==> src/rtl/conway_pkg.sv <==
// Shared constants and types for the Conway frame scan-out path.
// Grid geometry, cell word type and the scan FSM encoding.
package conway_pkg;

  localparam int unsigned WORD_BITS     = 20;
  localparam int unsigned WORDS_PER_ROW = 64;
  localparam int unsigned ROWS          = 1024;
  localparam int unsigned FRAME_WORDS   = WORDS_PER_ROW * ROWS;
  localparam int unsigned FRAME_CELLS   = FRAME_WORDS * WORD_BITS;

  typedef logic [WORD_BITS-1:0] cell_word_t;

  typedef enum logic [1:0] {
    StIdle,
    StRun,
    StDrain
  } scan_state_t;

endpackage

==> src/rtl/scan_fifo.sv <==
// Synchronous prefetch FIFO of cell words with flush, count, empty and full.
// DEPTH must be a power of two so the pointers wrap naturally.
module scan_fifo
  import conway_pkg::*;
#(
  parameter int unsigned DEPTH = 4
) (
  input  logic                   i_clk,
  input  logic                   i_reset,
  input  logic                   i_flush,
  input  logic                   i_push,
  input  cell_word_t             i_data,
  input  logic                   i_pop,
  output cell_word_t             o_data,
  output logic                   o_empty,
  output logic                   o_full,
  output logic [$clog2(DEPTH):0] o_count
);

  localparam int unsigned PtrBits = $clog2(DEPTH);

  logic [PtrBits-1:0] r_wr_ptr;
  logic [PtrBits-1:0] r_rd_ptr;
  logic [PtrBits:0]   r_count;
  cell_word_t         r_mem [DEPTH];
  logic               w_push;
  logic               w_pop;

  assign w_pop  = i_pop && (r_count != '0);
  // A push into a full FIFO is only legal when a pop frees the slot this cycle.
  assign w_push = i_push && ((r_count != (PtrBits + 1)'(DEPTH)) || w_pop);

  always_ff @(posedge i_clk) begin
    if (!i_reset || i_flush) begin
      r_wr_ptr <= '0;
      r_rd_ptr <= '0;
      r_count  <= '0;
    end else begin
      if (w_push) r_wr_ptr <= r_wr_ptr + PtrBits'(1);
      if (w_pop)  r_rd_ptr <= r_rd_ptr + PtrBits'(1);
      r_count <= r_count + (PtrBits + 1)'(w_push) - (PtrBits + 1)'(w_pop);
    end
  end

  always_ff @(posedge i_clk) begin
    if (w_push) r_mem[r_wr_ptr] <= i_data;
  end

  assign o_data  = r_mem[r_rd_ptr];
  assign o_empty = (r_count == '0);
  assign o_full  = (r_count == (PtrBits + 1)'(DEPTH));
  assign o_count = r_count;

  a_no_overflow: assert property (@(posedge i_clk) disable iff (!i_reset)
    !(i_push && !i_flush && o_full && !i_pop));

endmodule

==> src/rtl/cell_scanout.sv <==
// Display-side frame reader: fetches cell words over the B port, buffers them
// and serializes one cell (MSB first) per VGA pixel request.
module cell_scanout
  import conway_pkg::*;
#(
  parameter int unsigned ROW_WORDS    = WORDS_PER_ROW,
  parameter int unsigned GRID_ROWS    = ROWS,
  parameter int unsigned ADDR_BITS    = 16,
  parameter int unsigned FIFO_DEPTH   = 4,
  parameter int unsigned READ_LATENCY = 2
) (
  input  logic                 i_clk,
  input  logic                 i_reset,
  input  logic                 i_frame_start,
  input  logic                 i_pixel_req,
  output logic                 o_pixel_out,
  output logic                 o_pixel_valid,
  output logic                 o_underflow,
  output logic                 o_frame_done,
  output logic [ADDR_BITS-1:0] o_address_b,
  output logic                 o_read_b,
  input  cell_word_t           i_q_b,
  input  logic                 i_wait_request
);

  localparam int unsigned FrameWords  = ROW_WORDS * GRID_ROWS;
  localparam int unsigned FrameCells  = FrameWords * WORD_BITS;
  localparam int unsigned CntBits     = $clog2(FrameCells + 1);
  localparam int unsigned IdxBits     = $clog2(WORD_BITS);
  localparam int unsigned FifoCntBits = $clog2(FIFO_DEPTH) + 1;

  scan_state_t             r_state;
  scan_state_t             w_state_next;
  logic [ADDR_BITS-1:0]    r_addr;
  logic [READ_LATENCY-1:0] r_tag;
  cell_word_t              r_ser_word;
  logic [IdxBits-1:0]      r_ser_idx;
  logic                    r_ser_valid;
  logic [CntBits-1:0]      r_cell_cnt;
  logic                    r_pix_out;
  logic                    r_pix_valid;
  logic                    r_underflow;
  logic                    r_last;
  logic                    r_frame_done;

  int unsigned             w_inflight;
  logic [FifoCntBits-1:0]  w_fifo_count;
  logic                    w_fifo_empty;
  logic                    w_fifo_full;
  cell_word_t              w_fifo_head;
  logic                    w_read;
  logic                    w_accept;
  logic                    w_last_addr;
  logic                    w_push;
  logic                    w_pop;
  logic                    w_cells_done;
  logic                    w_service;
  logic                    w_avail;
  logic                    w_emit;
  logic                    w_last_cell;
  cell_word_t              w_cur_word;
  logic [IdxBits-1:0]      w_cur_idx;

  scan_fifo #(
    .DEPTH (FIFO_DEPTH)
  ) u_fifo (
    .i_clk   (i_clk),
    .i_reset (i_reset),
    .i_flush (i_frame_start),
    .i_push  (w_push),
    .i_data  (i_q_b),
    .i_pop   (w_pop),
    .o_data  (w_fifo_head),
    .o_empty (w_fifo_empty),
    .o_full  (w_fifo_full),
    .o_count (w_fifo_count)
  );

  always_comb begin
    w_inflight = 0;
    for (int i = 0; i < READ_LATENCY; i++) w_inflight += 32'(r_tag[i]);
  end

  assign w_last_addr = (r_addr == ADDR_BITS'(FrameWords - 1));
  assign w_read      = (r_state == StRun) && !i_frame_start &&
                       (32'(w_fifo_count) + w_inflight + 1 <= FIFO_DEPTH);
  assign w_accept    = w_read && !i_wait_request;
  assign w_push      = r_tag[READ_LATENCY-1] && !i_frame_start;

  // Once every cell is out, further requests are ignored until the next frame.
  assign w_cells_done = (r_cell_cnt == CntBits'(FrameCells));
  assign w_service    = i_pixel_req && !i_frame_start && (r_state != StIdle) && !w_cells_done;
  assign w_avail      = r_ser_valid || !w_fifo_empty;
  assign w_emit       = w_service && w_avail;
  assign w_cur_word   = r_ser_valid ? r_ser_word : w_fifo_head;
  assign w_cur_idx    = r_ser_valid ? r_ser_idx : IdxBits'(WORD_BITS - 1);
  // An empty serializer emits straight from the FIFO head, so there is never a bubble.
  assign w_pop        = w_emit && !w_fifo_empty && (!r_ser_valid || (r_ser_idx == '0));
  assign w_last_cell  = w_emit && (r_cell_cnt == CntBits'(FrameCells - 1));

  always_ff @(posedge i_clk) begin
    if (!i_reset) r_state <= StIdle;
    else          r_state <= w_state_next;
  end

  always_comb begin
    w_state_next = r_state;
    if (i_frame_start) begin
      w_state_next = StRun;
    end else begin
      unique case (r_state)
        StIdle:  w_state_next = StIdle;
        StRun:   if (w_accept && w_last_addr) w_state_next = StDrain;
        StDrain: if (r_frame_done) w_state_next = StIdle;
        default: w_state_next = StIdle;
      endcase
    end
  end

  always_ff @(posedge i_clk) begin
    if (!i_reset || i_frame_start) begin
      r_addr       <= '0;
      r_tag        <= '0;
      r_ser_word   <= '0;
      r_ser_idx    <= '0;
      r_ser_valid  <= 1'b0;
      r_cell_cnt   <= '0;
      r_pix_out    <= 1'b0;
      r_pix_valid  <= 1'b0;
      r_underflow  <= 1'b0;
      r_last       <= 1'b0;
      r_frame_done <= 1'b0;
    end else begin
      if (w_accept && !w_last_addr) r_addr <= r_addr + ADDR_BITS'(1);
      r_tag[0] <= w_accept;
      for (int i = 1; i < READ_LATENCY; i++) r_tag[i] <= r_tag[i-1];

      if (w_emit) begin
        if (!r_ser_valid) begin
          r_ser_word  <= w_fifo_head;
          r_ser_idx   <= IdxBits'(WORD_BITS - 2);
          r_ser_valid <= 1'b1;
        end else if (r_ser_idx == '0) begin
          r_ser_word  <= w_fifo_head;
          r_ser_idx   <= IdxBits'(WORD_BITS - 1);
          r_ser_valid <= !w_fifo_empty;
        end else begin
          r_ser_idx <= r_ser_idx - IdxBits'(1);
        end
        r_cell_cnt <= r_cell_cnt + CntBits'(1);
      end

      r_pix_valid  <= w_service;
      r_pix_out    <= w_emit && w_cur_word[w_cur_idx];
      if (w_service && !w_avail) r_underflow <= 1'b1;
      r_last       <= w_last_cell;
      r_frame_done <= r_last;
    end
  end

  assign o_pixel_out   = r_pix_out;
  assign o_pixel_valid = r_pix_valid;
  assign o_underflow   = r_underflow;
  assign o_frame_done  = r_frame_done;
  assign o_address_b   = r_addr;
  assign o_read_b      = w_read;

endmodule

==> config.mk <==
export PLATFORM = asap7
export DESIGN_NAME = cell_scanout
export DESIGN_NICKNAME = d
export VERILOG_FILES = /design/src/rtl/conway_pkg.sv /design/src/rtl/scan_fifo.sv /design/src/rtl/cell_scanout.sv
export SDC_FILE = /design/constraint.sdc
export NUM_CORES = 1
export LEC_CHECK = 0
export ABC_AREA = 1
export BUFFER_PORTS_ARGS = -buffer_cell BUFx3_ASAP7_75t_R
export CAP_MARGIN = 20
export CORE_AREA = 1 1 18.6 18.8
export CORNER = TC
export CTS_CLUSTER_SIZE = 40
export DETAILED_ROUTE_END_ITERATION = 8
export DIE_AREA = 0 0 19.6 19.8
export PLACE_DENSITY_LB_ADDON = 0.2
export SETUP_SLACK_MARGIN = 50.0
export SLEW_MARGIN = 20
export SYNTH_ARGS = -nofsm -noshare
export SYNTH_HDL_FRONTEND = slang
export SYNTH_SLANG_ARGS = --single-unit
==> constraint.sdc <==
# times in ps, capacitances in fF
create_clock -name i_clk -period 420 [get_ports i_clk]
set_input_delay 63 -clock i_clk [delete_from_list [all_inputs] [get_ports i_clk]]
set_output_delay 63 -clock i_clk [all_outputs]
set_load 0.5 [all_outputs]
; Word level (Yosys, flattened, before mapping)
; Memory sizes are Yosys's and may differ from the RTL's. A register that Yosys moved wholly into a read port is not among the register bits.
; Index checks and enable logic that the tools add are counted.
[totals]
ff_bits = 79
mem_bits_rw = 80
elab_cells = 96
n_memories = 1
[classes]
addsub = 10
n_lt_le_gt_ge = 2
eq_ne = 11
n_mux = 18
bitwise = 1
n_reduce_logical = 37
[memory_table]
columns = memory, depth, width, read_ports, rd_ports_with_merged_regs, write_ports, line_no
row1 = u_fifo.r_mem, 4, 20, 1, 1, 1, scan_fifo.sv:25  ; cell_word_t r_mem [DEPTH];
[ops]
columns = operator, count
row1 = 20-bit two-way mux, 3
row2 = "21-bit equality test, second input constant", 2
row3 = "21-bit by 1-bit adder with 21-bit output, second input constant", 1
row4 = 1-bit logical AND, 17
row5 = "16-bit by 1-bit adder with 16-bit output, second input constant", 1
row6 = "16-bit equality test, second input constant", 1
row7 = 5-bit two-way mux, 3
row8 = 1-bit zero test, 8
row9 = 2-bit two-way mux, 4
row10 = "5-bit by 6-bit less-than comparator with 1-bit output, second input constant", 1
row11 = 1-bit two-way mux, 6
row12 = "3-bit inequality test, second input constant", 2
row13 = 2-bit AND reduction, 3
row14 = "4-bit by 1-bit adder with 5-bit output, second input constant", 1
row15 = 1-bit binary-select mux with 5-bit select, 1
row16 = "5-bit by 3-bit <= comparator with 1-bit output, second input constant", 1
row17 = 5-bit zero test, 1
row18 = "5-bit by 1-bit subtractor with 5-bit output, second input constant", 1
row19 = "2-bit by 1-bit adder with 2-bit output, second input constant", 2
row20 = 3-bit by 2-bit adder with 4-bit output, 1
row21 = 1-bit logical OR, 4
row22 = "2-bit by 1-bit inequality test with 1-bit output, second input constant", 2
row23 = 2-bit one-hot mux with 2 select lines, 1
row24 = 3-bit by 1-bit adder with 3-bit output, 1
row25 = other kinds (11), 11

; Longest topological paths before layout
; Gate-level depths: netlist (run 1).
[depth]
ltp_word = 12
ltp_mapped = 13
depth_no_buf = 12

; Hierarchy
; Synthesis (run 1) repeated with hierarchy kept, for this count alone.
[unflattened]
cells_unflattened = 1142
area_unflattened_um2 = 143.846
[by_module_without_submodules]
columns = mod, n_inst, cells_each, area_each_um2
row1 = scan_fifo, 1, 630, 79.913
row2 = cell_scanout, 1, 512, 63.933

; Least setup slack after synthesis (run 1)
; No wires, ideal clock.
[synth_timing]
kind = register to register
from = reg r_cell_cnt[5]
to = reg u_fifo.r_count[2], in the netlist u_fifo.o_count[2]
arrival_time_ps = 362.9
required_time_ps = 399.3
slack_ps = 36.4
stages_incl_launch_ff = 13
path_cell_list = DFFHQNx1 NAND2x1 NOR2x1 NAND2x1 NOR2x1 AOI21x1 NAND3x2 AOI21x1 INVx1 OR3x1 FAx1 XOR2x2 NOR2x1
[synth_between]
elab_chain_len = 11
[synth_lines]
columns = item, line_no
row1 = "start, declared", cell_scanout.sv:39  ; logic [CntBits-1:0] r_cell_cnt;
row2 = "start signal, assigned", cell_scanout.sv:150  ; r_cell_cnt <= r_cell_cnt + CntBits'(1);
row3 = 21-bit equality test (*), cell_scanout.sv:91  ; assign w_cells_done = (r_cell_cnt == CntBits'(FrameCells));
row4 = 1-bit zero test (*), cell_scanout.sv:92  ; assign w_service = i_pixel_req && !i_frame_start && (r_state != StIdle) && !w_cells_done;
row5 = 1-bit logical AND (*), cell_scanout.sv:92
row6 = 1-bit logical AND (*), cell_scanout.sv:94  ; assign w_emit = w_service && w_avail;
row7 = 1-bit logical AND (*) (2 in series), cell_scanout.sv:98  ; assign w_pop = w_emit && !w_fifo_empty && (!r_ser_valid || (r_ser_idx == '0));
row8 = 1-bit logical AND (*), scan_fifo.sv:29  ; assign w_pop = i_pop && (r_count != '0);
row9 = 1-bit logical OR, scan_fifo.sv:31  ; assign w_push = i_push && ((r_count != (PtrBits + 1)'(DEPTH)) || w_pop);
row10 = 1-bit logical AND, scan_fifo.sv:31
row11 = 3-bit by 1-bit adder with 3-bit output, scan_fifo.sv:41  ; r_count <= r_count + (PtrBits + 1)'(w_push) - (PtrBits + 1)'(w_pop);
row12 = 3-bit by 1-bit subtractor with 3-bit output (*), scan_fifo.sv:41
row13 = "end signal, assigned", scan_fifo.sv:41
row14 = "end, declared", scan_fifo.sv:24  ; logic [PtrBits:0] r_count;
; Every way passes the cells marked *; elsewhere a longest branch is shown, timed or not.
; A chain may end at the register's enable or synchronous reset.

; Worst setup path in the final report (run 1)
[layout_timing]
from = reg u_fifo.r_count[0], in the netlist u_fifo.o_count[0]
to = mem u_fifo.r_mem[2][5] in the netlist's numbering
[layout_between]
elab_chain_len = 11
elab_cells_between_ends = 13
[layout_lines]
columns = item, line_no
row1 = 3-bit zero test, scan_fifo.sv:50  ; assign o_empty = (r_count == '0);
row2 = 1-bit zero test, "cell_scanout.sv:93, cell_scanout.sv:98"
row3 = 1-bit logical OR, cell_scanout.sv:93  ; assign w_avail = r_ser_valid || !w_fifo_empty;
row4 = 1-bit logical AND, cell_scanout.sv:94
row5 = 1-bit logical AND (2 in series), cell_scanout.sv:98
row6 = 1-bit logical AND, scan_fifo.sv:29
row7 = 1-bit logical OR (*), scan_fifo.sv:31
row8 = 1-bit logical AND (*), scan_fifo.sv:31
row9 = 1-bit two-way mux (*), scan_fifo.sv:46  ; if (w_push) r_mem[r_wr_ptr] <= i_data;
row10 = 1-bit two-way mux (implied by the code) (*), scan_fifo.sv:46
row11 = "end, declared", scan_fifo.sv:25
; Marked as above.

==> flow_summary_export.csv, run 1 <==
group,metric,value,unit
outcome,status,"completed",
layout,utilization,44.35,%
die,start_util,39.51,%
die,die_x,19.60,um
synthesis,syn_area_per_cell,0.1230,um2
layout,syn2layout_area_growth,12.26,%
layout,final_cell_area,136.6,um2
drt,m2Wirelength,989,um
worst_setup_path,cp-startpoint,"u_fifo.o_count[0]$_SDFF_PP0_",
clock_network,cts.sinks,161,
placed_design,port_buffers,45,
worst_setup_path,crit_type,"reg2reg",
clock_network,cts_tree,"done",
die,pin_count,46,
die,row_count,65,
die,core,308.0,um2
synthesis,synth_cell_types,34,
global_routing,grt.total_usage,7.338,%
timing,setup_viol,0,
power,p_total,0.9727,mW
layout,final_cell_mix,"DFFHQNx1 (161), NOR2x1 (152), NAND2x1 (128)",
placed_design,placed_area,127.5,um2
clock_network,cts_root_buf,"BUFx4",
drt,vias,7795,
timing,slew_headroom,55.88,%
synthesis,synth.net_count,1015,
synthesis,ys_ff_latch,161,
placed_design,dp_hpwl,1496,um
layout,nets,1090,
drt,vias_per_cell,6.458,
drt,wl_per_cell,1.873,um
power,pwr-share-comb,5.2,%
clock_network,numCtsBuffers,17,
worst_setup_path,r2r_start,"u_fifo.o_count[0]$_SDFF_PP0_",
timing,fmax,2.812,GHz
clock_network,clk_pin_slew,18,ps
timing,rsz0062_at_grt,"no",
synthesis,syn_area,121.7,um2
placed_design,dp_cells,1140,
synthesis,yosys_warnings,1,
power,power.share.clock,46.0,%
drt,postRouteAntennaNets,0,
clock_network,insertion_delay,88,ps
drt,wl_m4,91,um
drt,wl_m3,1124,um
timing,hold_slack,11.68,ps
timing,drv_slew,0,
clock_network,clk_path_buf_depth,2,
timing,finalSetupTns,0,ps
clock_network,h-tree-depth,4,
drt,first_pass_iters,3,
timing,fin_skew,6.925,ps
worst_setup_path,crit_fanout,40,
layout,drive_gt1_share,22.10,%
power,power_density,7121,nW/um2
timing,fin_crit,355.6,ps
drt,wl,2261,um
drt,initialDrtViolationCount,124,
min_path,hold_start,"i_reset",
timing,finalHoldViolCount,0,
power,power.switching,0.2267,mW
worst_setup_path,cp-start-kind,"register",
synthesis,synthTopCellsByArea,"DFFHQNx1 (39%), NOR2x1 (11%), NAND2x1 (9.3%)",
timing,worst_slew_pin_slew,141.2,ps
global_routing,grt_pass1_vias,7423,
placed_design,dp_worst_setup_slack,34.54,ps
placed_design,gp_congestion,0.5395,
worst_setup_path,cp.arrival,431,ps
synthesis,yosys.area.top_type_share,38.58,%
power,p_seq_share,48.8,%
global_routing,grt_max_degree,43,
power,p_leak,133.4,nW
layout,diodes,0,
synthesis,synthCells,989,
synthesis,synth_top_area_cell,"DFFHQNx1",
power,ir_drop,0.002533,V
drt,drc,0,
die,dieArea,388.1,um2
layout,fin_cells,1207,
timing,layout_worst_path_cycle_share,84.67,%
global_routing,grt_first_pass_wirelength,3629,um
power,sw_frac_of_total,23.31,%
min_path,min_path_type,"in2reg",
worst_setup_path,ff2ff_setup_slack,64,ps
global_routing,overflow,0,
timing,worst_slack,64.38,ps
synthesis,ys_seq_area_share,38.58,%
worst_setup_path,end_kind,"register",
layout,final_common_cell,"DFFHQNx1",
die,die_h,19.80,um
flow_run,cap_violations,0,
worst_setup_path,cp.required,496,ps
power,p_int,0.7458,mW
-- synth_stat cells --
| cell type | count |
|---|---|
| DFFHQNx1 | 161 |
| NOR2x1 | 152 |
| NAND2x1 | 129 |
| INVx1 | 124 |
| AOI21x1 | 74 |
| AO21x1 | 62 |
| OAI21x1 | 58 |
| OA21x2 | 39 |
| AND2x2 | 33 |
| BUFx2 | 32 |
| AND3x1 | 23 |
| OR3x1 | 14 |
| AO32x1 | 11 |
| BUFx3 | 9 |
| XOR2x2 | 8 |
| AND4x1 | 7 |
| AO22x1 | 7 |
| BUFx6f | 6 |
| NAND3x1 | 6 |
| OA211x2 | 6 |
| NOR3x1 | 5 |
| BUFx4f | 3 |
| INVx2 | 3 |
| AND2x4 | 2 |
| AOI211x1 | 2 |
| NAND3x2 | 2 |
| OAI22x1 | 2 |
| OR2x2 | 2 |
| OR4x1 | 2 |
| AO221x1 | 1 |
| AOI22x1 | 1 |
| FAx1 | 1 |
| INVx4 | 1 |
| NAND2x2 | 1 |
-- state kept, by name, indices dropped and copies added (netlist names), 2 cells and up, named ones only --
| register | cells |
|---|---|
| r_ser_idx | 5 |
| r_cell_cnt | 21 |
| u_fifo.o_count | 3 |
| u_fifo.r_mem | 80 |
| r_ser_word | 20 |
| u_fifo.r_wr_ptr | 2 |
| u_fifo.r_rd_ptr | 2 |
| r_state | 2 |
| r_tag | 2 |
| o_address_b | 16 |
-- final cells by class --
type | count | area, um2
fill | 1570 | 171.4
multi-input combinational | 651 | 65.06
sequential | 161 | 46.95
timing repair buffer | 105 | 9.098
inverter | 128 | 5.715
clock buffer | 22 | 4.768
tap | 130 | 3.791
clock inverter | 10 | 1.225
-- path summary, 6_finish.rpt --
check,cells past startpoint,to
hold / removal,3,u_fifo.o_count[1]$_SDFF_PP0_
setup reg to reg,9,u_fifo.r_mem[2][5]$_DFFE_PP_
setup / recovery,9,u_fifo.r_mem[2][5]$_DFFE_PP_
hold reg to reg,1,o_frame_done$_SDFF_PP0_
-- logic make-up after synthesis --
kind of cell    Yosys count  share of synthesized area [%]
simple gates            378                          28.42
compound gates          263                          23.53
buf+inv                 178                          8.243
flops                   161                          38.58
xor+xnor                  8                          1.054
fa+ha+maj                 1                         0.1677
-- worst max-delay path, cell delays in order, from the launching register on --
cell	delay [ps]
DFFHQNx1	69
AND3x1	34
AND2x2	23
INVx2	17
NAND3x2	34
AOI21x1	20
BUFx6f	27
AND2x4	55
NAND2x1	33
OAI21x1	15
-- power groups by stage --
stage | sequential (mW) | combinational, mW | clock [mW]
3_5_place_dp | 0.491 | 0.0472 | 0
2_1_floorplan | 0.490 | 0.0324 | 0
5_1_grt | 0.474 | 0.0533 | 0.468
3_3_place_gp | 0.491 | 0.0471 | 0
4_1_cts | 0.475 | 0.0508 | 0.454
6_report | 0.475 | 0.0502 | 0.448
-- layer usage --
metal  vias to the layer above  GRT usage (%)  share of wire (%)
M5                           2          1.961                2.4
M3                         196          15.27                 50
M2                        4228          16.62                 44
M6                           0              0                  0
M4                          48          1.708                4.0
M7                           -              0                  0
M1                        3321              -                  -
-- timing repair --
action | in CTS | in global routing
setup buffers | 11 | 1
hold buffers | 22 | 0
hold endpoints to repair | 67 | 0
setup endpoints to repair | 53 | 59
gates resized for setup | 0 | 2
pin swaps | 1 | 1
gates cloned | 0 | 1
Power figures use the tool's default switching activity.
==> run 2, diff against run 1 <==
==> constraint.sdc (replaced) <==
# times in ps, capacitances in fF
create_clock -name i_clk -period 330 [get_ports i_clk]
set_input_delay 49.5 -clock i_clk [delete_from_list [all_inputs] [get_ports i_clk]]
set_output_delay 49.5 -clock i_clk [all_outputs]
set_load 0.5 [all_outputs]
==> flow_summary_export.csv, run 2 (synthesis gave the netlist of run 1 again) <==
group,metric,value,unit
clock_network,h-tree-depth,4,
timing,worst_slew_pin_slew,110.8,ps
placed_design,placed_area,138.5,um2
placed_design,gp_congestion,0.5455,
drt,drc,0,
power,p_total,1.293,mW
layout,final_cell_mix,"DFFHQNx1 (161), INVx1 (118), BUFx3 (118)",
worst_setup_path,cp-startpoint,"r_cell_cnt[7]$_SDFFE_PP0P_",
timing,drv_slew,0,
layout,drive_gt1_share,37.57,%
timing,hold_slack,5.899,ps
worst_setup_path,cp.required,400,ps
worst_setup_path,end_kind,"register",
clock_network,cts.sinks,161,
clock_network,numCtsBuffers,17,
worst_setup_path,crit_fanout,8,
clock_network,cts_tree,"done",
power,ir_drop,0.003389,V
layout,nets,1184,
timing,fmax,3.045,GHz
min_path,hold_end,"u_fifo.r_mem[0][7]$_DFFE_PP_",
min_path,hold_start,"i_q_b[7]",
drt,vias_per_cell,6.437,
die,start_util,39.51,%
die,core,308.0,um2
die,pin_count,46,
drt,wl_m4,91,um
worst_setup_path,r2r_start,"r_cell_cnt[7]$_SDFFE_PP0P_",
layout,final_common_cell,"DFFHQNx1",
flow_run,cap_violations,0,
timing,rsz0062_at_grt,"yes",
global_routing,overflow,0,
worst_setup_path,rr_worst_depth,12,
clock_network,cts_root_buf,"BUFx4",
timing,setup_viol,0,
layout,diodes,0,
drt,m2Wirelength,1051,um
global_routing,grt_first_pass_wirelength,3930,um
timing,worst_slack,1.620,ps
timing,slew_headroom,65.38,%
global_routing,grt_max_degree,38,
drt,initialDrtViolationCount,110,
worst_setup_path,cp-start-kind,"register",
die,die_h,19.80,um
layout,top_register,"u_fifo.r_mem",
drt,wl_per_cell,1.827,um
drt,first_pass_iters,4,
die,die_x,19.60,um
clock_network,clk_path_buf_depth,2,
power,power_density,8238,nW/um2
worst_setup_path,r2r_end,"u_fifo.r_mem[0][3]$_DFFE_PP_",
layout,syn2layout_area_growth,28.95,%
die,dieArea,388.1,um2
drt,wl_m3,1177,um
layout,fin_cells,1301,
worst_setup_path,crit_type,"reg2reg",
placed_design,dp_hpwl,1642,um
worst_setup_path,ff2ff_setup_slack,2,ps
die,row_count,65,
timing,fin_crit,328.4,ps
worst_setup_path,cp.arrival,399,ps
global_routing,grt_pass1_vias,7946,
clock_network,insertion_delay,87,ps
placed_design,dp_cells,1196,
min_path,hold_path_depth,4,
placed_design,dp_worst_setup_slack,-0.2868,ps
layout,final_cell_area,156.9,um2
power,p_leak,179.0,nW
timing,finalHoldViolCount,0,
drt,postRouteAntennaNets,0,
drt,vias,8374,
outcome,status,"completed",
global_routing,grt.total_usage,7.874,%
timing,fin_skew,6.401,ps
clock_network,clk_pin_slew,19,ps
drt,wl,2377,um
layout,top_regs,"u_fifo.r_mem x80, r_cell_cnt x21, r_ser_word x20",
min_path,min_path_type,"in2reg",
timing,layout_worst_path_cycle_share,99.51,%
layout,largest_reg_flops,80,
placed_design,port_buffers,45,
## run 2: where the power goes
group | internal, mW | total, mW | switching, mW
Clock | 0.365 | 0.612 | 0.248
Combinational | 0.0370 | 0.0757 | 0.0386
Sequential | 0.595 | 0.605 | 0.00961
## run 2: how the worst max path moves through the flow
| stage | slack [ps] | end |
|---|---|---|
| 6_report | 2 | u_fifo.r_mem[0][3]$_DFFE_PP_ |
| 3_5_place_dp | -0.3 | u_fifo.o_count[1]$_SDFF_PP0_ |
| 4_1_cts | 3 | u_fifo.o_count[2]$_SDFF_PP0_ |
| 2_1_floorplan | -37 | u_fifo.o_count[2]$_SDFF_PP0_ |
| 5_1_grt | -13 | u_fifo.o_count[1]$_SDFF_PP0_ |
| 3_3_place_gp | 2 | u_fifo.r_mem[1][5]$_DFFE_PP_ |
## run 2: final cells by class
| type | count | area [um2] |
|---|---|---|
| multi-input combinational | 651 | 71.65 |
| clock buffer | 23 | 5.395 |
| timing repair buffer | 199 | 22.37 |
| tap | 130 | 3.791 |
| inverter | 128 | 5.832 |
| fill | 1550 | 151.1 |
| clock inverter | 9 | 0.9331 |
| sequential | 161 | 46.95 |
## run 2: critical path, cell delays in order (launching register included)
cell,delay (ps)
DFFHQNx1,56
NAND2x1,20
NOR2x1,15
NAND2x1,17
NOR2x1,16
AOI21x1,23
NAND3x2,20
AOI21x1,26
BUFx6f,27
AND2x6,36
BUFx12f,29
NAND2x2,10
OAI21x1,8
## run 2: timing repair
item / in CTS / in global routing
setup buffers: 27 / 12
resized for setup: 81 / 29
pin swaps: 86 / 25
setup endpoints to repair: 141 / 152
gates cloned: 8 / 0
hold buffers: 24 / 2
hold endpoints to repair: 83 / 2
## run 2: routing by layer
metal	track usage, %	up-vias	part of all wire, %
M7	0	-	0
M6	0	0	0
M5	1.897	0	2.4
M4	1.728	50	3.8
M3	15.93	218	50
M2	18.65	4599	44
M1	-	3507	-
## run 2: per-stage QoR
stage               TNS (ps)  util [%]
floorplan             -131.0         -
global placement           0     44.97
detailed placement   -0.4363     44.97
CTS                        0     50.04
global route          -295.7     50.94
finish                     0     50.94
==> run 3, diff against run 2 <==
--- a/config.mk
+++ b/config.mk
@@ -8,14 +8,16 @@
 export ABC_AREA = 1
 export BUFFER_PORTS_ARGS = -buffer_cell BUFx3_ASAP7_75t_R
 export CAP_MARGIN = 20
-export CORE_AREA = 1 1 18.6 18.8
+export CORE_AREA = 1 1 20.1 20.3
 export CORNER = TC
 export CTS_CLUSTER_SIZE = 40
 export DETAILED_ROUTE_END_ITERATION = 8
-export DIE_AREA = 0 0 19.6 19.8
+export DIE_AREA = 0 0 21.1 21.3
 export PLACE_DENSITY_LB_ADDON = 0.2
 export SETUP_SLACK_MARGIN = 50.0
 export SLEW_MARGIN = 20
 export SYNTH_ARGS = -nofsm -noshare
 export SYNTH_HDL_FRONTEND = slang
+export SYNTH_HIERARCHICAL = 1
+export SYNTH_MINIMUM_KEEP_SIZE = 0
 export SYNTH_SLANG_ARGS = --single-unit
==> flow_summary_export.csv, run 3 <==
group,metric,value,unit
timing,worst_slew_pin_slew,132.2,ps
die,start_util,39.36,%
layout,multiInputGateArea,85.22,um2
global_routing,grt.total_usage,7.692,%
power,power_density,7086,nW/um2
drt,vias_per_cell,6.456,
die,pin_count,46,
worst_setup_path,end_kind,"register",
drt,wl_per_cell,1.926,um
power,p_leak,174.6,nW
synthesis,syn_area_per_cell,0.1260,um2
worst_setup_path,r2r_end,"u_fifo/r_mem[1][0]$_DFFE_PP_",
worst_setup_path,cp_cell_sequence,"INVx2 -> OR3x1 -> NOR2x1 -> AOI21x1 -> NAND2x2 -> INVx4 -> NAND2x2 -> NOR2x2 -> BUFx3 -> BUFx6f -> OAI21x1 -> BUFx6f -> BUFx6f -> OAI21x1 -> NAND2x2",
clock_network,cts_root_buf,"BUFx4",
drt,drc,0,
synthesis,yosys_warnings,33,
synthesis,netlist_top_cells_count,"DFFHQNx1 (161), INVx1 (144), NAND2x1 (140), OAI21x1 (127), AO21x1 (95)",
power,ir_drop,0.003498,V
clock_network,cts_tree,"done",
synthesis,synth.most_common_cell,"DFFHQNx1",
timing,fin_skew,6.577,ps
layout,nets,1306,
drt,vias,9265,
timing,hold_slack,7.656,ps
min_path,min_path_type,"in2reg",
outcome,status,"complete, but fails checks",
timing,finalHoldViolCount,0,
synthesis,yosys.area.top_type_share,32.64,%
global_routing,grt_max_degree,41,
global_routing,overflow,0,
clock_network,insertion_delay,87,ps
synthesis,syn_area,143.8,um2
worst_setup_path,ff2ff_setup_slack,-21,ps
layout,top_register,"u_fifo/r_mem",
global_routing,grt_first_pass_wirelength,4451,um
synthesis,ys_ff_latch,161,
timing,rsz0062_at_grt,"yes",
synthesis,synth.net_count,1168,
drt,first_pass_iters,4,
worst_setup_path,crit_fanout,11,
clock_network,clk_path_buf_depth,2,
clock_network,h-tree-depth,4,
worst_setup_path,r2r_start,"r_cell_cnt[14]$_SDFFE_PP0P_",
worst_setup_path,crit_slowest_cell,"DFFHQNx1",
drt,wl,2764,um
timing,slew_headroom,58.69,%
layout,final_common_cell,"DFFHQNx1",
die,dieArea,449.4,um2
die,die_h,21.30,um
placed_design,gp_congestion,0.5562,
timing,worst_slack,-20.73,ps
clock_network,clk_pin_slew,17,ps
flow_run,cap_violations,0,
synthesis,synth_flop_cell,"DFFHQNx1",
layout,largest_reg_flops,80,
drt,wl_m4,118,um
worst_setup_path,crit_type,"reg2reg",
outcome,violations,"negative setup slack",
layout,fill_cells,1850,
placed_design,dp_worst_setup_slack,-14.76,ps
drt,initialDrtViolationCount,134,
layout,ff_latch_area,46.98,um2
layout,diodes,0,
synthesis,synthTopCellsByArea,"DFFHQNx1 (33%), OAI21x1 (10%), NAND3x1 (9.1%)",
drt,m2Wirelength,1177,um
placed_design,port_buffers,45,
worst_setup_path,slowest_delay,59,ps
layout,top_regs,"u_fifo/r_mem x80, r_cell_cnt x21, r_ser_word x20",
die,row_count,71,
synthesis,synth-async-reset-ratio,0,%
layout,final_cell_mix,"DFFHQNx1 (159), BUFx3 (141), INVx1 (137)",
worst_setup_path,cp-start-kind,"register",
placed_design,dp_hpwl,1929,um
worst_setup_path,cp.arrival,424,ps
min_path,hold_end,"u_fifo/r_mem[2][8]$_DFFE_PP_",
timing,drv_slew,0,
min_path,hold_path_depth,4,
synthesis,synth_cell_types,36,
die,core,365.4,um2
global_routing,grt_pass1_vias,8799,
die,die_x,21.10,um
min_path,hold_start,"i_q_b[8]",
synthesis,synth_top_area_cell,"DFFHQNx1",
clock_network,numCtsBuffers,17,
synthesis,ys_seq_area_share,32.64,%
timing,setup_viol,85,
layout,syn2layout_area_growth,18.10,%
drt,wl_m3,1427,um
timing,fin_crit,350.7,ps
timing,fmax,2.851,GHz
synthesis,synthCells,1142,
layout,final_cell_area,169.9,um2
worst_setup_path,cp.required,403,ps
worst_setup_path,rr_worst_depth,15,
placed_design,placed_area,156.8,um2
timing,layout_worst_path_cycle_share,106.3,%
drt,postRouteAntennaNets,0,
layout,drive_gt1_share,30.09,%
clock_network,cts.sinks,161,
[run 3: layout make-up]
class | count | area share [%]
multi-input cells | 739 | 50.16
flip-flops and latches | 161 | 27.65
repair buffers | 207 | 12.55
inverters | 154 | 4.205
clock buffers | 21 | 2.446
well taps | 142 | 2.437
clock inverters | 11 | 0.5493
[run 3: how the worst max path moves through the flow]
stage | start | endpoint | slack, ps | cells after the start
after floorplan | u_fifo/o_count[1]$_SDFF_PP0_ | u_fifo/o_count[2]$_SDFF_PP0_ | -94 | 16
after global placement | r_cell_cnt[0]$_SDFFE_PP0P_ | u_fifo/r_mem[0][0]$_DFFE_PP_ | -15 | 15
after detailed placement | r_cell_cnt[0]$_SDFFE_PP0P_ | u_fifo/r_mem[0][1]$_DFFE_PP_ | -15 | 15
after CTS | r_cell_cnt[14]$_SDFFE_PP0P_ | u_fifo/r_mem[1][0]$_DFFE_PP_ | -19 | 15
after global routing | r_cell_cnt[14]$_SDFFE_PP0P_ | u_fifo/r_mem[1][0]$_DFFE_PP_ | -34 | 15
final | r_cell_cnt[14]$_SDFFE_PP0P_ | u_fifo/r_mem[1][0]$_DFFE_PP_ | -21 | 15
[run 3: stage by stage]
step           utilization [%]  TNS (ps)  instances  power, mW
3_3_place_gp             42.90    -861.3       1348     0.6967
4_1_cts                  45.82     -1136       1422      1.211
6_report                 46.49     -1234       1435      1.204
2_1_floorplan                -     -5317       1142     0.6840
5_1_grt                  46.49     -2408       1435      1.234
3_5_place_dp             42.90    -857.7       1348     0.6970
[run 3: cells by family after synthesis]
kind of cell | count (synthesis) | share of synthesized area (%)
buffers and inverters | 242 | 10.56
AND/OR/NAND/NOR | 409 | 31.43
adder cells (fa/ha/maj) | 1 | 0.1419
flip-flops | 161 | 32.64
AO/OA/AOI/OAI | 312 | 23.33
XOR/XNOR | 17 | 1.895
[run 3: critical path, delay by kind of cell, from the launching register on]
kind                   cells  cell delay (ps)
AO/OA/AOI/OAI              3               46
flip-flops                 1               59
AND/OR/NAND/NOR            6              106
buffers and inverters      6              114
[run 3: report_power, final]
part	internal, mW	switching (mW)
Combinational	0.0423	0.0510
Clock	0.276	0.242
Sequential	0.589	0.00363
Total	0.907	0.296
[run 3: repair_timing]
action / in CTS / in global routing
hold buffers: 23 / 0
hold endpoints to repair: 82 / 0
pin swaps: 29 / 22
gates cloned: 0 / 3
gates resized for setup: 37 / 24
setup buffers: 19 / 10
setup endpoints to repair: 134 / 142
[run 3: metal layers]
layer | GRT usage [%] | part of all wire [%] | vias up
M7 | 0 | 0 | -
M6 | 0 | 0 | 0
M5 | 1.614 | 1.5 | 0
M4 | 1.782 | 4.3 | 34
M3 | 16.15 | 52 | 228
M2 | 17.68 | 43 | 5096
M1 | - | - | 3907
